===== src/rtl/maze_pkg.sv =====
// maze_pkg: constants and types shared by the maze movement controller,
// the top level and the renderer.
//   - DEF_* : default maze geometry, ROM address width and goal cell
//   - DIR_* : direction indices, matching bit positions of the mov buttons
//   - move_state_t : movement controller FSM states
package maze_pkg;

    localparam int DEF_MAZE_W   = 48;
    localparam int DEF_MAZE_H   = 48;
    localparam int DEF_ADDR_W   = 12;
    localparam int DEF_END_ADDR = 2110;

    localparam int DIR_UP    = 0;
    localparam int DIR_DOWN  = 1;
    localparam int DIR_LEFT  = 2;
    localparam int DIR_RIGHT = 3;

    typedef enum logic [2:0] {
        S_IDLE,
        S_ADDR,
        S_WAIT,
        S_CHECK,
        S_DONE
    } move_state_t;

endpackage


===== src/rtl/maze_key_repeat.sv =====
// maze_key_repeat: turns the raw button vector into single move requests
// with hold-to-repeat.
//   clk, rst : system clock, synchronous active-high reset
//   en       : controller is idle and may accept a move (repeat only counts here)
//   mov      : buttons [0] up, [1] down, [2] left, [3] right
//   issue    : one-cycle request for a move this cycle
//   dir      : priority-encoded direction (up > down > left > right)
module maze_key_repeat
    import maze_pkg::*;
#(
    parameter int REPEAT_CYCLES = 12500000
) (
    input  logic       clk,
    input  logic       rst,
    input  logic       en,
    input  logic [3:0] mov,
    output logic       issue,
    output logic [1:0] dir
);

    localparam int               CNT_W    = $clog2(REPEAT_CYCLES);
    localparam logic [CNT_W-1:0] CNT_LAST = CNT_W'(REPEAT_CYCLES - 1);

    logic [3:0]       held;
    logic [CNT_W-1:0] rep_cnt;

    // A new pattern issues at once; an unchanged held pattern issues only
    // when the repeat period has elapsed.
    always_comb begin
        issue = en && (mov != 4'd0) && ((mov != held) || (rep_cnt == CNT_LAST));
    end

    always_comb begin
        if (mov[DIR_UP])        dir = 2'(DIR_UP);
        else if (mov[DIR_DOWN]) dir = 2'(DIR_DOWN);
        else if (mov[DIR_LEFT]) dir = 2'(DIR_LEFT);
        else                    dir = 2'(DIR_RIGHT);
    end

    // Releasing all buttons clears held even while a move is in flight, so
    // a quick re-press after the check counts as a fresh press.
    always_ff @(posedge clk) begin
        if (rst) begin
            held    <= 4'd0;
            rep_cnt <= '0;
        end else if (mov == 4'd0) begin
            held    <= 4'd0;
            rep_cnt <= '0;
        end else if (issue) begin
            held    <= mov;
            rep_cnt <= '0;
        end else if (en && (mov == held)) begin
            rep_cnt <= rep_cnt + 1'b1;
        end
    end

endmodule


===== src/rtl/maze_move_ctrl.sv =====
// maze_move_ctrl: sequences player movement through the maze.
//   clk, rst  : system clock, synchronous active-high reset
//   mov       : buttons [0] up, [1] down, [2] left, [3] right
//   rom_addr  : wall-map read address (committed cell when idle,
//               candidate cell during a check, goal cell when done)
//   rom_q     : wall-map data, 1 = wall, ROM_LAT cycles after rom_addr
//   pos_x/y   : committed position
//   move_cnt  : accepted moves, saturating
//   running   : elapsed-time counter enable
//   done      : goal reached, sticky until reset
//   busy      : a move check is in progress
module maze_move_ctrl
    import maze_pkg::*;
#(
    parameter int MAZE_W        = DEF_MAZE_W,
    parameter int MAZE_H        = DEF_MAZE_H,
    parameter int ADDR_W        = DEF_ADDR_W,
    parameter int START_X       = 1,
    parameter int START_Y       = 1,
    parameter int END_ADDR      = DEF_END_ADDR,
    parameter int ROM_LAT       = 1,
    parameter int REPEAT_CYCLES = 12500000
) (
    input  logic              clk,
    input  logic              rst,
    input  logic [3:0]        mov,
    output logic [ADDR_W-1:0] rom_addr,
    input  logic              rom_q,
    output logic [9:0]        pos_x,
    output logic [9:0]        pos_y,
    output logic [15:0]       move_cnt,
    output logic              running,
    output logic              done,
    output logic              busy
);

    localparam int                WAIT_W    = (ROM_LAT > 2) ? $clog2(ROM_LAT - 1) : 1;
    localparam logic [WAIT_W-1:0] WAIT_LAST = WAIT_W'((ROM_LAT > 1) ? ROM_LAT - 2 : 0);
    localparam logic [ADDR_W-1:0] END_A     = ADDR_W'(END_ADDR);
    localparam logic [9:0]        START_XV  = 10'(START_X);
    localparam logic [9:0]        START_YV  = 10'(START_Y);

    function automatic logic [ADDR_W-1:0] cell_addr(input logic [9:0] x, input logic [9:0] y);
        return ADDR_W'(x) + ADDR_W'(y) * ADDR_W'(MAZE_W);
    endfunction

    move_state_t       state;
    logic [9:0]        cand_x, cand_y;
    logic [WAIT_W-1:0] wait_cnt;
    logic              issue;
    logic [1:0]        dir;
    logic              at_edge;
    logic [9:0]        nx, ny;

    maze_key_repeat #(
        .REPEAT_CYCLES(REPEAT_CYCLES)
    ) u_key (
        .clk   (clk),
        .rst   (rst),
        .en    (state == S_IDLE),
        .mov   (mov),
        .issue (issue),
        .dir   (dir)
    );

    // Neighbour cell in the requested direction; at_edge flags moves that
    // would leave the board and are dropped without a ROM lookup.
    always_comb begin
        nx      = pos_x;
        ny      = pos_y;
        at_edge = 1'b0;
        case (dir)
            2'(DIR_UP): begin
                at_edge = (pos_y == 10'd0);
                ny      = pos_y - 10'd1;
            end
            2'(DIR_DOWN): begin
                at_edge = (pos_y == 10'(MAZE_H - 1));
                ny      = pos_y + 10'd1;
            end
            2'(DIR_LEFT): begin
                at_edge = (pos_x == 10'd0);
                nx      = pos_x - 10'd1;
            end
            default: begin
                at_edge = (pos_x == 10'(MAZE_W - 1));
                nx      = pos_x + 10'd1;
            end
        endcase
    end

    always_ff @(posedge clk) begin
        if (rst) begin
            state    <= S_IDLE;
            pos_x    <= START_XV;
            pos_y    <= START_YV;
            cand_x   <= 10'd0;
            cand_y   <= 10'd0;
            wait_cnt <= '0;
            rom_addr <= cell_addr(START_XV, START_YV);
            move_cnt <= 16'd0;
            running  <= 1'b0;
            done     <= 1'b0;
            busy     <= 1'b0;
        end else begin
            case (state)
                S_IDLE: begin
                    if (issue && !at_edge) begin
                        cand_x   <= nx;
                        cand_y   <= ny;
                        rom_addr <= cell_addr(nx, ny);
                        busy     <= 1'b1;
                        state    <= S_ADDR;
                    end
                end
                S_ADDR: begin
                    wait_cnt <= '0;
                    state    <= (ROM_LAT > 1) ? S_WAIT : S_CHECK;
                end
                S_WAIT: begin
                    if (wait_cnt == WAIT_LAST) state <= S_CHECK;
                    else                       wait_cnt <= wait_cnt + 1'b1;
                end
                S_CHECK: begin
                    busy <= 1'b0;
                    if (rom_q) begin
                        // Wall: fall back to presenting the committed cell.
                        rom_addr <= cell_addr(pos_x, pos_y);
                        state    <= S_IDLE;
                    end else begin
                        // rom_addr already holds the candidate, which is now
                        // the committed cell.
                        pos_x <= cand_x;
                        pos_y <= cand_y;
                        if (move_cnt != 16'hFFFF) move_cnt <= move_cnt + 16'd1;
                        if (rom_addr == END_A) begin
                            running <= 1'b0;
                            done    <= 1'b1;
                            state   <= S_DONE;
                        end else begin
                            running <= 1'b1;
                            state   <= S_IDLE;
                        end
                    end
                end
                S_DONE: begin
                    running  <= 1'b0;
                    done     <= 1'b1;
                    rom_addr <= END_A;
                end
                default: state <= S_IDLE;
            endcase
        end
    end

endmodule


===== config.mk =====
export PLATFORM = ihp-sg13g2
export DESIGN_NAME = maze_move_ctrl
export DESIGN_NICKNAME = d
export VERILOG_FILES = /design/src/rtl/maze_pkg.sv /design/src/rtl/maze_key_repeat.sv /design/src/rtl/maze_move_ctrl.sv
export SDC_FILE = /design/constraint.sdc
export NUM_CORES = 1
export LEC_CHECK = 0
export BUFFER_PORTS_ARGS = -buffer_cell sg13g2_buf_1
export CORE_UTILIZATION = 65
export DETAILED_ROUTE_END_ITERATION = 16
export GPL_ROUTABILITY_DRIVEN = 0
export PLACE_DENSITY = 0.87
export SYNTH_ARGS = -nofsm -noshare
export SYNTH_HDL_FRONTEND = slang
export SYNTH_SLANG_ARGS = --single-unit

===== constraint.sdc =====
create_clock -name clk -period 4.1 [get_ports clk]
set_input_delay 0.205 -clock clk [delete_from_list [all_inputs] [get_ports clk]]
set_output_delay 0.205 -clock clk [all_outputs]
set_load 0.005 [all_outputs]

==> results.yml, run 1 <==
status:
  outcome: "finished, violations left"
  violations: "fanout limit"
timing:
  min_period_over_period_pct: 59.9
  fmax_mhz: 407
  maxSlewViolCount: 0
  worst_pin_slew_ns: 0.441
  hold_violations: 0
  setup_tns_ns: 0
  rsz0062_at_grt: "no"
  clock_skew_ns: 0.00993
  finalSetupViolCount: 0
  finalWorstSetupSlack_ns: 1.64
  period_minus_slack_ns: 2.46
  relSlewSlack_pct: 82.4
  worst_hold_slack_ns: 0.109
  drv_fanout: 1
clock_tree:
  cts_buffers: 17
  cts_sinks: 102
  cts_resized: 0
  h-tree-depth: 4
  hold_buffers: 0
  cts_tree: "built"
  cts-root-buf: "buf_4"
  clock_latency_ns: 0.35
  postCtsSetupBuffers: 0
  clk_path_buf_depth: 2
  clk_pin_slew_worst_paths_ns: 0.04
floorplanning:
  die_w_um: 173
  rows: 36
  dieArea_um2: 29800
  tap_cells: 0
  start_util_pct: 66.0
  die_y_um: 173
  core_area_um2: 18700
  ioPinCount: 58
logic_synthesis:
  yosys-top-cells-count: "119 x nand2_1, 110 x nor2_1, 102 x dfrbpq_1"
  synth.largest_area_cell: "dfrbpq_1"
  synth_top_area_share_pct: 40.5
  synth_area_um2: 12300
  yosysMostFrequentCell: "nand2_1"
  synth_warnings: 1
  ys_types: 34
  yosys_register_bits: 102
  syn_area_per_cell_um2: 14.2
  synthTopCellsByArea: "dfrbpq_1 41%, xnor2_1 7.1%, nand2_1 7.0%"
  synthFlopType: "dfrbpq_1"
  synthCells: 869
  synth-seq-area-share_pct: 40.5
critical_path:
  endpoint_kind: "flop"
  crit_top_cell: "nor4_1"
  cp.required_ns: 4.31
  cp.depth: 11
  regToRegStartpoint: "pos_x[0]$_SDFFE_PP1P_"
  setup.worst_path.start: "pos_x[0]$_SDFFE_PP1P_"
  worst-setup-path-type: "flop to flop"
  critPathBufInv: 0
  slowest_delay_ns: 0.40
  critPathTopFamily: "simple AND/OR/NAND/NOR gates"
  crit_chain: "nand3b_1, nor4_1, nand2_1, a21oi_1, xnor2_1, nor2_1, or3_1, a22oi_1, nor4_1, xor2_1, a221oi_1"
  worstPathMaxFanout: 7
  cpMaxStageDelayCell: "nor4_1"
  worst_r2r_path_depth: 11
  critPathArrivalTime_ns: 2.67
  critPathLaunchType: "flop"
finish:
  nets: 1048
  n_antenna_cell: 0
  final_util_pct: 73.9
  area_growth_pct: 12.0
  final_layout_size_suffix_gt1_share_pct: 2.10
drt:
  drc: 0
  drt_first_pass_iters: 4
  drt_iter0_markers: 583
  vias: 6471
  drt_wl_total_um: 24000
  drt-wirelength-per-cell_um: 22.9
  via_per_inst: 6.17
  antenna_left: 0
grt:
  antenna_found_initial: 0
  gr-usage-metal4_pct: 0.123
  grt_pass1_wl_um: 38200
  grt_max_degree: 17
  grt.busiest_layer: "Metal2"
  grt.total_usage_pct: 11.0
  grt_use_metal3_pct: 15.8
  grt_util_metal2_pct: 29.8
  overflow: 0
  grt_pass1_vias: 6092
hold_path:
  hold_path.class: "input port to flop"
  whs_path_depth: 3
  min_from: "mov[3]"
flow_run:
  max_cap_violations: 0
placed_design:
  place_worst_setup_slack_ns: 1.47
  io_buffers: 57
  hpwl_um: 18800
power:
  p_leak_nw: 360
  vdd_ir_drop_max_mv: 4.12
  power_per_cell_area_nw_per_um2: 182
[path summary, 6_finish.rpt]
path | to | slack [ns]
min reg2reg | pos_y[4]$_SDFFE_PP0P_ | 0.29
min | u_key.held[3]$_SDFFE_PP0P_ | 0.11
max reg2reg | rom_addr[11]$_SDFFE_PP0P_ | 1.64
max | rom_addr[11]$_SDFFE_PP0P_ | 1.64
[report_power, final]
| group | switching [W] | internal [W] |
|---|---|---|
| clock network | 0.000250 | 0.000302 |
| registers | 0.0000440 | 0.00146 |
| logic | 0.000303 | 0.000161 |
[worst register-to-register path, stage by stage (launching register included)]
cell      delay [ns]
dfrbpq_1        0.25
nand3b_1        0.29
nor4_1          0.40
nand2_1         0.12
a21oi_1         0.10
xnor2_1         0.18
nor2_1          0.18
or3_1           0.22
a22oi_1         0.10
nor4_1          0.22
xor2_1          0.11
a221oi_1        0.15
[sequential cells by signal, indices dropped and copies added (netlist names), 3 cells and up]
signal         flops
cand_y            10
cand_x            10
pos_y             10
state              3
rom_addr          12
move_cnt          16
u_key.held         4
pos_x             10
u_key.rep_cnt     24
[layout by cell type (no fill, tap or decap)]
cell type    n
nor2_1     110
nor3_2       1
and2_1      23
or3_1        4
buf_8       16
nand3b_1     5
buf_1      121
a21oi_1     81
nand2_2      1
xor2_1      37
tiehi      102
nor4_1      14
nand2b_1    14
nand3_1     31
buf_4        1
nand4_1     21
inv_1       33
a221oi_1     8
nor4_2       1
a21o_1       4
nor2b_1     12
nor2_2       2
a22oi_1     22
or4_1        4
nor3_1      29
or2_1        9
xnor2_1     60
mux2_1       9
nand2_1    119
and4_1      11
dfrbpq_1   102
and3_1       3
o21ai_1     39
[logic make-up after synthesis]
| logic type | Yosys count | synth area share, % |
|---|---|---|
| simple gates | 414 | 28.8 |
| compound gates | 154 | 12.1 |
| flops | 102 | 40.5 |
| xor+xnor | 97 | 11.4 |
| buf+inv | 92 | 5.72 |
| mux | 9 | 1.32 |
| other cells | 1 | 0.0589 |
[cell type report]
| class | instances | area [um2] |
|---|---|---|
| tie cells | 102 | 740 |
| fillers | 899 | 4870 |
| clock inverters | 10 | 54.4 |
| clock buffers | 17 | 392 |
| multi-input cells | 674 | 6620 |
| inverters | 23 | 125 |
| repair buffers | 121 | 878 |
| flip-flops and latches | 102 | 5000 |
[through the flow]
step	power, W	area, um2	instances
2_1_floorplan	0.00183	13100	970
6_report	0.00252	13800	1049
5_1_grt	0.00263	13800	1049
3_5_place_dp	0.00197	13400	1022
4_1_cts	0.00253	13800	1049
3_3_place_gp	0.00196	13400	1022
[layer usage]
layer / share of wire (%) / routed length, um
Metal5: 0.19 / 45
Metal2: 53 / 12800
Metal4: 6.7 / 1610
Metal3: 40 / 9530
No activity file was read; power rests on OpenSTA's default activity.
==> run 2, diff against run 1 <==
--- a/config.mk
+++ b/config.mk
@@ -5,11 +5,12 @@
 export SDC_FILE = /design/constraint.sdc
 export NUM_CORES = 1
 export LEC_CHECK = 0
+export ABC_AREA = 1
 export BUFFER_PORTS_ARGS = -buffer_cell sg13g2_buf_1
-export CORE_UTILIZATION = 65
+export CORE_UTILIZATION = 60
 export DETAILED_ROUTE_END_ITERATION = 16
 export GPL_ROUTABILITY_DRIVEN = 0
-export PLACE_DENSITY = 0.87
+export PLACE_DENSITY = 0.82
 export SYNTH_ARGS = -nofsm -noshare
 export SYNTH_HDL_FRONTEND = slang
 export SYNTH_SLANG_ARGS = --single-unit
==> constraint.sdc (replaced) <==
create_clock -name clk -period 2.55 [get_ports clk]
set_input_delay 0.1275 -clock clk [delete_from_list [all_inputs] [get_ports clk]]
set_output_delay 0.1275 -clock clk [all_outputs]
set_load 0.005 [all_outputs]
==> run 2 against run 1 <==
Effect of this change:
- the flow still finishes with violations (fanout limit)
- total power grew 71%
- synthesized cell count shrank 2.1%
- combinational power grew 93%
- clock skew grew 0.00060 ns
- global-route usage shrank 1.3 points
==> results.yml, run 2 <==
status:
  outcome: "finished, violations left"
  violations: "fanout limit"
grt:
  grt.total_usage_pct: 9.76
  antenna_found_initial: 0
  overflow: 0
  grt_pass1_wl_um: 34800
  grt_max_degree: 17
  grt_pass1_vias: 5755
critical_path:
  worst_r2r_path_depth: 19
  worst-setup-path-type: "input port to flop"
  cp.required_ns: 2.77
  critPathLaunchType: "input port"
  worstPathMaxFanout: 4
  endpoint_kind: "flop"
  critPathArrivalTime_ns: 2.50
timing:
  period_minus_slack_ns: 2.28
  setup_tns_ns: 0
  hold_violations: 0
  finalSetupViolCount: 0
  worst_hold_slack_ns: 0.0393
  fmax_mhz: 438
  relSlewSlack_pct: 87.0
  drv_fanout: 1
  worst_pin_slew_ns: 0.326
  rsz0062_at_grt: "no"
  maxSlewViolCount: 0
  min_period_over_period_pct: 89.5
  clock_skew_ns: 0.0105
drt:
  drt_first_pass_iters: 5
  drt-wirelength-per-cell_um: 20.4
  wl_metal3_um: 8760
  antenna_left: 0
  drc: 0
  drt_iter0_markers: 381
  vias: 5845
  via_per_inst: 5.57
  wl_metal4_um: 1330
  wl_metal2_um: 11300
  drt_wl_total_um: 21400
placed_design:
  numPlacedInstances: 1022
  postPlaceCellArea_um2: 12800
  hpwl_um: 17400
  io_buffers: 57
logic_synthesis:
  synth.largest_area_cell: "dfrbpq_1"
  ys_types: 36
  synth_top_area_share_pct: 43.1
  synth-seq-area-share_pct: 43.1
  synthTopCellsByArea: "dfrbpq_1 43%, o21ai_1 7.0%, a21oi_1 6.5%"
  syn_area_per_cell_um2: 13.6
  yosys-top-cells-count: "102 x dfrbpq_1, 102 x inv_1, 100 x nor2_1"
  synth_warnings: 1
  synthCells: 851
  synth_area_um2: 11600
  synthFlopType: "dfrbpq_1"
  yosys_register_bits: 102
floorplanning:
  die_y_um: 174
  tap_cells: 0
  core_area_um2: 18800
  ioPinCount: 58
  start_util_pct: 61.6
  rows: 36
  die_w_um: 174
  dieArea_um2: 30300
finish:
  top_register: "u_key.rep_cnt"
  largest_reg_flops: 24
  area_growth_pct: 14.2
  largestRegisters: "u_key.rep_cnt (24), move_cnt (16), rom_addr (12)"
  register_area_um2: 5000
  fin_cells: 1050
  final_layout_size_suffix_gt1_share_pct: 6.29
  nets: 1049
  final_util_pct: 70.3
  design_area_um2: 13200
  layout_common_cells: "112 x inv_1, 108 x buf_1, 102 x dfrbpq_1, 102 x tiehi, 99 x nor2_1"
  n_antenna_cell: 0
  multi_input_area_um2: 5650
  mostFrequentLayoutCell: "inv_1"
  n_fill_cell: 947
clock_tree:
  clk_path_buf_depth: 2
  clock_latency_ns: 0.35
  h-tree-depth: 4
  cts_sinks: 102
  clk_pin_slew_worst_paths_ns: 0.04
  cts_buffers: 17
  cts_tree: "built"
  cts-root-buf: "buf_4"
flow_run:
  max_cap_violations: 0
power:
  vdd_ir_drop_max_mv: 8.16
  power_per_cell_area_nw_per_um2: 325
  p_leak_nw: 403
hold_path:
  hold_path.class: "input port to flop"
  whs_path_depth: 3
-- run 2: cell types whose count changed after synthesis, sizes merged, moves of 16 or more --
cell	delta
inv	+84
o21ai	+51
xor2	-29
xnor2	-18
buf	-31
a22oi	-16
-- run 2: routing by layer --
metal   track usage (%)  part of all wire, %
Metal2             25.6                   53
Metal3             14.2                   41
Metal4            0.610                  6.2
Metal5                0                0.023
-- run 2: area by class of cell --
| type | count | area share [%] |
|---|---|---|
| clock inverters | 10 | 0.412 |
| clock buffers | 17 | 2.96 |
| repair buffers | 109 | 6.05 |
| inverters | 107 | 4.50 |
| flip-flops and latches | 102 | 37.8 |
| multi-input cells | 603 | 42.7 |
| tie cells | 102 | 5.60 |
-- run 2: stage by stage --
step	worst slack, ns	total power, W
after global routing	0.0300	0.00450
after CTS	0.234	0.00432
after global placement	0.245	0.00341
after detailed placement	0.110	0.00342
after floorplan	0.573	0.00315
final	0.268	0.00429
-- run 2: power breakdown --
group / internal (W) / total [W] / switching, W
sequential: 0.00242 / 0.00251 / 0.0000927
clock: 0.000486 / 0.000885 / 0.000399
combinational: 0.000329 / 0.000897 / 0.000568
total: 0.00323 / 0.00429 / 0.00106
-- run 2: cells by family (layout without fill, tap and decap cells) --
kind of cell	count (synthesis)	in the layout	synth area share [%]
AOI/OAI and AO/OA	195	195	16.0
xor gates and xnor gates	50	50	6.27
buffers and inverters	145	243	8.08
DFF	102	102	43.1
other	1	102	0.0627
and+or+nand+nor	358	358	26.4
-- run 2: final timing paths --
check	start	endpoint	slack (ns)
max	mov[3]	u_key.rep_cnt[23]$_SDFFE_PP0P_	0.27
min	mov[2]	u_key.held[2]$_SDFFE_PP0P_	0.04
max reg2reg	pos_y[2]$_SDFFE_PP0P_	rom_addr[11]$_SDFFE_PP0P_	0.28
min reg2reg	cand_x[2]$_SDFFE_PP0P_	pos_x[2]$_SDFFE_PP0P_	0.29
-- run 2: critical path: stages --
cell	delay [ns]
dlygate4sd3_1	0.37
buf_1	0.10
xnor2_1	0.09
nand2_1	0.08
nor2_2	0.08
nand2_2	0.07
inv_2	0.04
nand4_1	0.11
inv_1	0.09
nand2_2	0.06
nor2_1	0.10
nand2_2	0.07
nor2_1	0.12
nand2_2	0.08
nor2_2	0.08
nand2_1	0.08
inv_2	0.05
and3_1	0.11
nand3_1	0.07
nor2_1	0.14
nand4_1	0.21
o21ai_1	0.13
a21oi_1	0.05
-- run 2: what timing repair did --
action,in CTS,in global routing
endpoints found under the hold margin,1,0
endpoints found under the setup margin,0,1
hold buffers,1,0
setup buffers,0,0
gates resized for setup,0,1
==> run 3, diff against run 2 <==
--- a/config.mk
+++ b/config.mk
@@ -5,12 +5,12 @@
 export SDC_FILE = /design/constraint.sdc
 export NUM_CORES = 1
 export LEC_CHECK = 0
-export ABC_AREA = 1
-export BUFFER_PORTS_ARGS = -buffer_cell sg13g2_buf_1
-export CORE_UTILIZATION = 60
+export ABC_AREA = 0
+export CORE_UTILIZATION = 64
 export DETAILED_ROUTE_END_ITERATION = 16
+export DONT_BUFFER_PORTS = 1
 export GPL_ROUTABILITY_DRIVEN = 0
-export PLACE_DENSITY = 0.82
+export PLACE_DENSITY = 0.83
 export SYNTH_ARGS = -nofsm -noshare
 export SYNTH_HDL_FRONTEND = slang
 export SYNTH_SLANG_ARGS = --single-unit
==> run 3 against run 2 <==
Effect of this change:
- the flow still finishes with violations (fanout limit)
- largest cell class unchanged
- critical path depth shrank 11
- flip-flop and latch count is the same
- global-route usage grew 1.1 points
- combinational power shrank 21%
- hold slack lost 0.0074 ns
- clock power grew 1%
- first-iteration DRC count grew 57%
==> results.yml, run 3 (synthesis results as in run 1) <==
finish:
  nets: 1004
  largest_reg_flops: 24
  n_fill_cell: 938
  mostFrequentLayoutCell: "nand2_1"
  top_register: "u_key.rep_cnt"
  layout_common_cells: "119 x nand2_1, 110 x nor2_1, 102 x dfrbpq_1, 102 x tiehi, 81 x a21oi_1"
  register_area_um2: 5000
  n_antenna_cell: 0
  largestRegisters: "u_key.rep_cnt (24), move_cnt (16), rom_addr (12)"
  area_growth_pct: 10.0
  final_layout_size_suffix_gt1_share_pct: 2.59
  multi_input_area_um2: 6630
  final_util_pct: 72.1
drt:
  drt_first_pass_iters: 5
  drt_wl_total_um: 25000
  wl_metal2_um: 13300
  drt_iter0_markers: 597
  via_per_inst: 6.31
  antenna_left: 0
  wl_metal3_um: 9820
  wl_metal4_um: 1890
  drt-wirelength-per-cell_um: 24.9
  drc: 0
  vias: 6342
clock_tree:
  clock_latency_ns: 0.34
  cts-root-buf: "buf_4"
  h-tree-depth: 4
  clk_pin_slew_worst_paths_ns: 0.04
  cts_buffers: 17
  clk_path_buf_depth: 2
  cts_tree: "built"
  cts_sinks: 102
timing:
  worst_pin_slew_ns: 0.477
  finalSetupViolCount: 0
  hold_violations: 0
  period_minus_slack_ns: 2.36
  maxSlewViolCount: 0
  clock_skew_ns: 0.0100
  rsz0062_at_grt: "no"
  drv_fanout: 1
  setup_tns_ns: 0
  relSlewSlack_pct: 81.0
  fmax_mhz: 424
  min_period_over_period_pct: 92.5
critical_path:
  worst-setup-path-type: "flop to flop"
  critPathArrivalTime_ns: 2.54
  cp.required_ns: 2.74
  critPathLaunchType: "flop"
  worstPathMaxFanout: 8
  endpoint_kind: "flop"
floorplanning:
  tap_cells: 0
  ioPinCount: 58
  die_y_um: 174
  start_util_pct: 65.5
  dieArea_um2: 30200
  rows: 36
  die_w_um: 174
  core_area_um2: 18800
status:
  violations: "fanout limit"
  outcome: "finished, violations left"
grt:
  antenna_found_initial: 0
  grt_pass1_vias: 5971
  overflow: 0
  grt_max_degree: 64
  grt.total_usage_pct: 10.9
  grt_pass1_wl_um: 39000
placed_design:
  io_buffers: 0
  hpwl_um: 18900
hold_path:
  hold_path.class: "input port to flop"
power:
  vdd_ir_drop_max_mv: 7.89
  power_per_cell_area_nw_per_um2: 297
  p_leak_nw: 377
flow_run:
  max_cap_violations: 0
==> run 3: cell count changes in the layout (fill, tap and decap cells not counted), sizes merged, moves of 12 or more <==
cell	previous run	this run
a22oi	6	22
and2	9	23
buf	125	88
inv	117	33
nand4	9	21
nor3	44	30
o21ai	90	39
xnor2	42	60
xor2	8	37
==> run 3: report_power, final <==
| part | internal [W] | switching (W) | total, W |
|---|---|---|---|
| Sequential | 0.00234 | 0.0000861 | 0.00243 |
| Combinational | 0.000239 | 0.000465 | 0.000705 |
| Clock | 0.000486 | 0.000412 | 0.000898 |
| Total | 0.00307 | 0.000963 | 0.00403 |
==> run 3: routing by layer <==
layer	vias up	part of all wire [%]	GRT usage, %
Metal3	317	39	14.7
Metal1	3188	-	-
Metal5	-	0.044	0
Metal2	2835	53	30.3
Metal4	2	7.6	0.582
==> run 3: worst max-delay path, cell delays in order (launching register included) <==
cell and delay (ns):
dfrbpq_1 0.24, buf_2 0.14, nor2b_1 0.05, a21o_1 0.13
xnor2_1 0.24, nand3_1 0.16, nand4_1 0.17, a221oi_1 0.27
or3_1 0.23, a22oi_1 0.11, nor4_1 0.20, xor2_1 0.11
a221oi_1 0.16
==> run 3: per-stage QoR <==
step	cell area (um2)	total power [W]	cells	setup slack (ns)	hold slack, ns
2_1_floorplan	13100	0.00294	970	0.490	0.225
3_3_place_gp	12900	0.00310	953	0.348	0.224
3_5_place_dp	12900	0.00313	953	0.215	0.224
4_1_cts	13400	0.00403	986	0.197	0.0124
5_1_grt	13600	0.00420	1005	0.00864	0.0193
6_report	13600	0.00403	1005	0.192	0.0319
==> run 3: path summary, 6_finish.rpt <==
| kind | start | end | slack [ns] | depth (start not counted) |
|---|---|---|---|---|
| setup / recovery | pos_y[0]$_SDFFE_PP1P_ | rom_addr[11]$_SDFFE_PP0P_ | 0.19 | 12 |
| hold / removal | rom_q | rom_addr[3]$_SDFFE_PP0P_ | 0.03 | 4 |
| setup reg to reg | pos_y[0]$_SDFFE_PP1P_ | rom_addr[11]$_SDFFE_PP0P_ | 0.19 | 12 |
| hold reg to reg | cand_y[9]$_SDFFE_PP0P_ | pos_y[9]$_SDFFE_PP0P_ | 0.30 | 2 |
==> run 3: repair_timing <==
item | in CTS | in global routing
resized for setup | 0 | 1
setup endpoints to repair | 0 | 2
endpoints found under the hold margin | 66 | 0
setup buffers | 0 | 8
hold buffers | 6 | 0
==> run 3: final cells by class <==
class                      instances  area share [%]
tie                              102            5.46
sequential                       102            36.8
multi-input combinational        674            48.9
timing repair buffer              77            4.60
clock buffer                      17            2.89
clock inverter                    10           0.401
inverter                          23           0.923
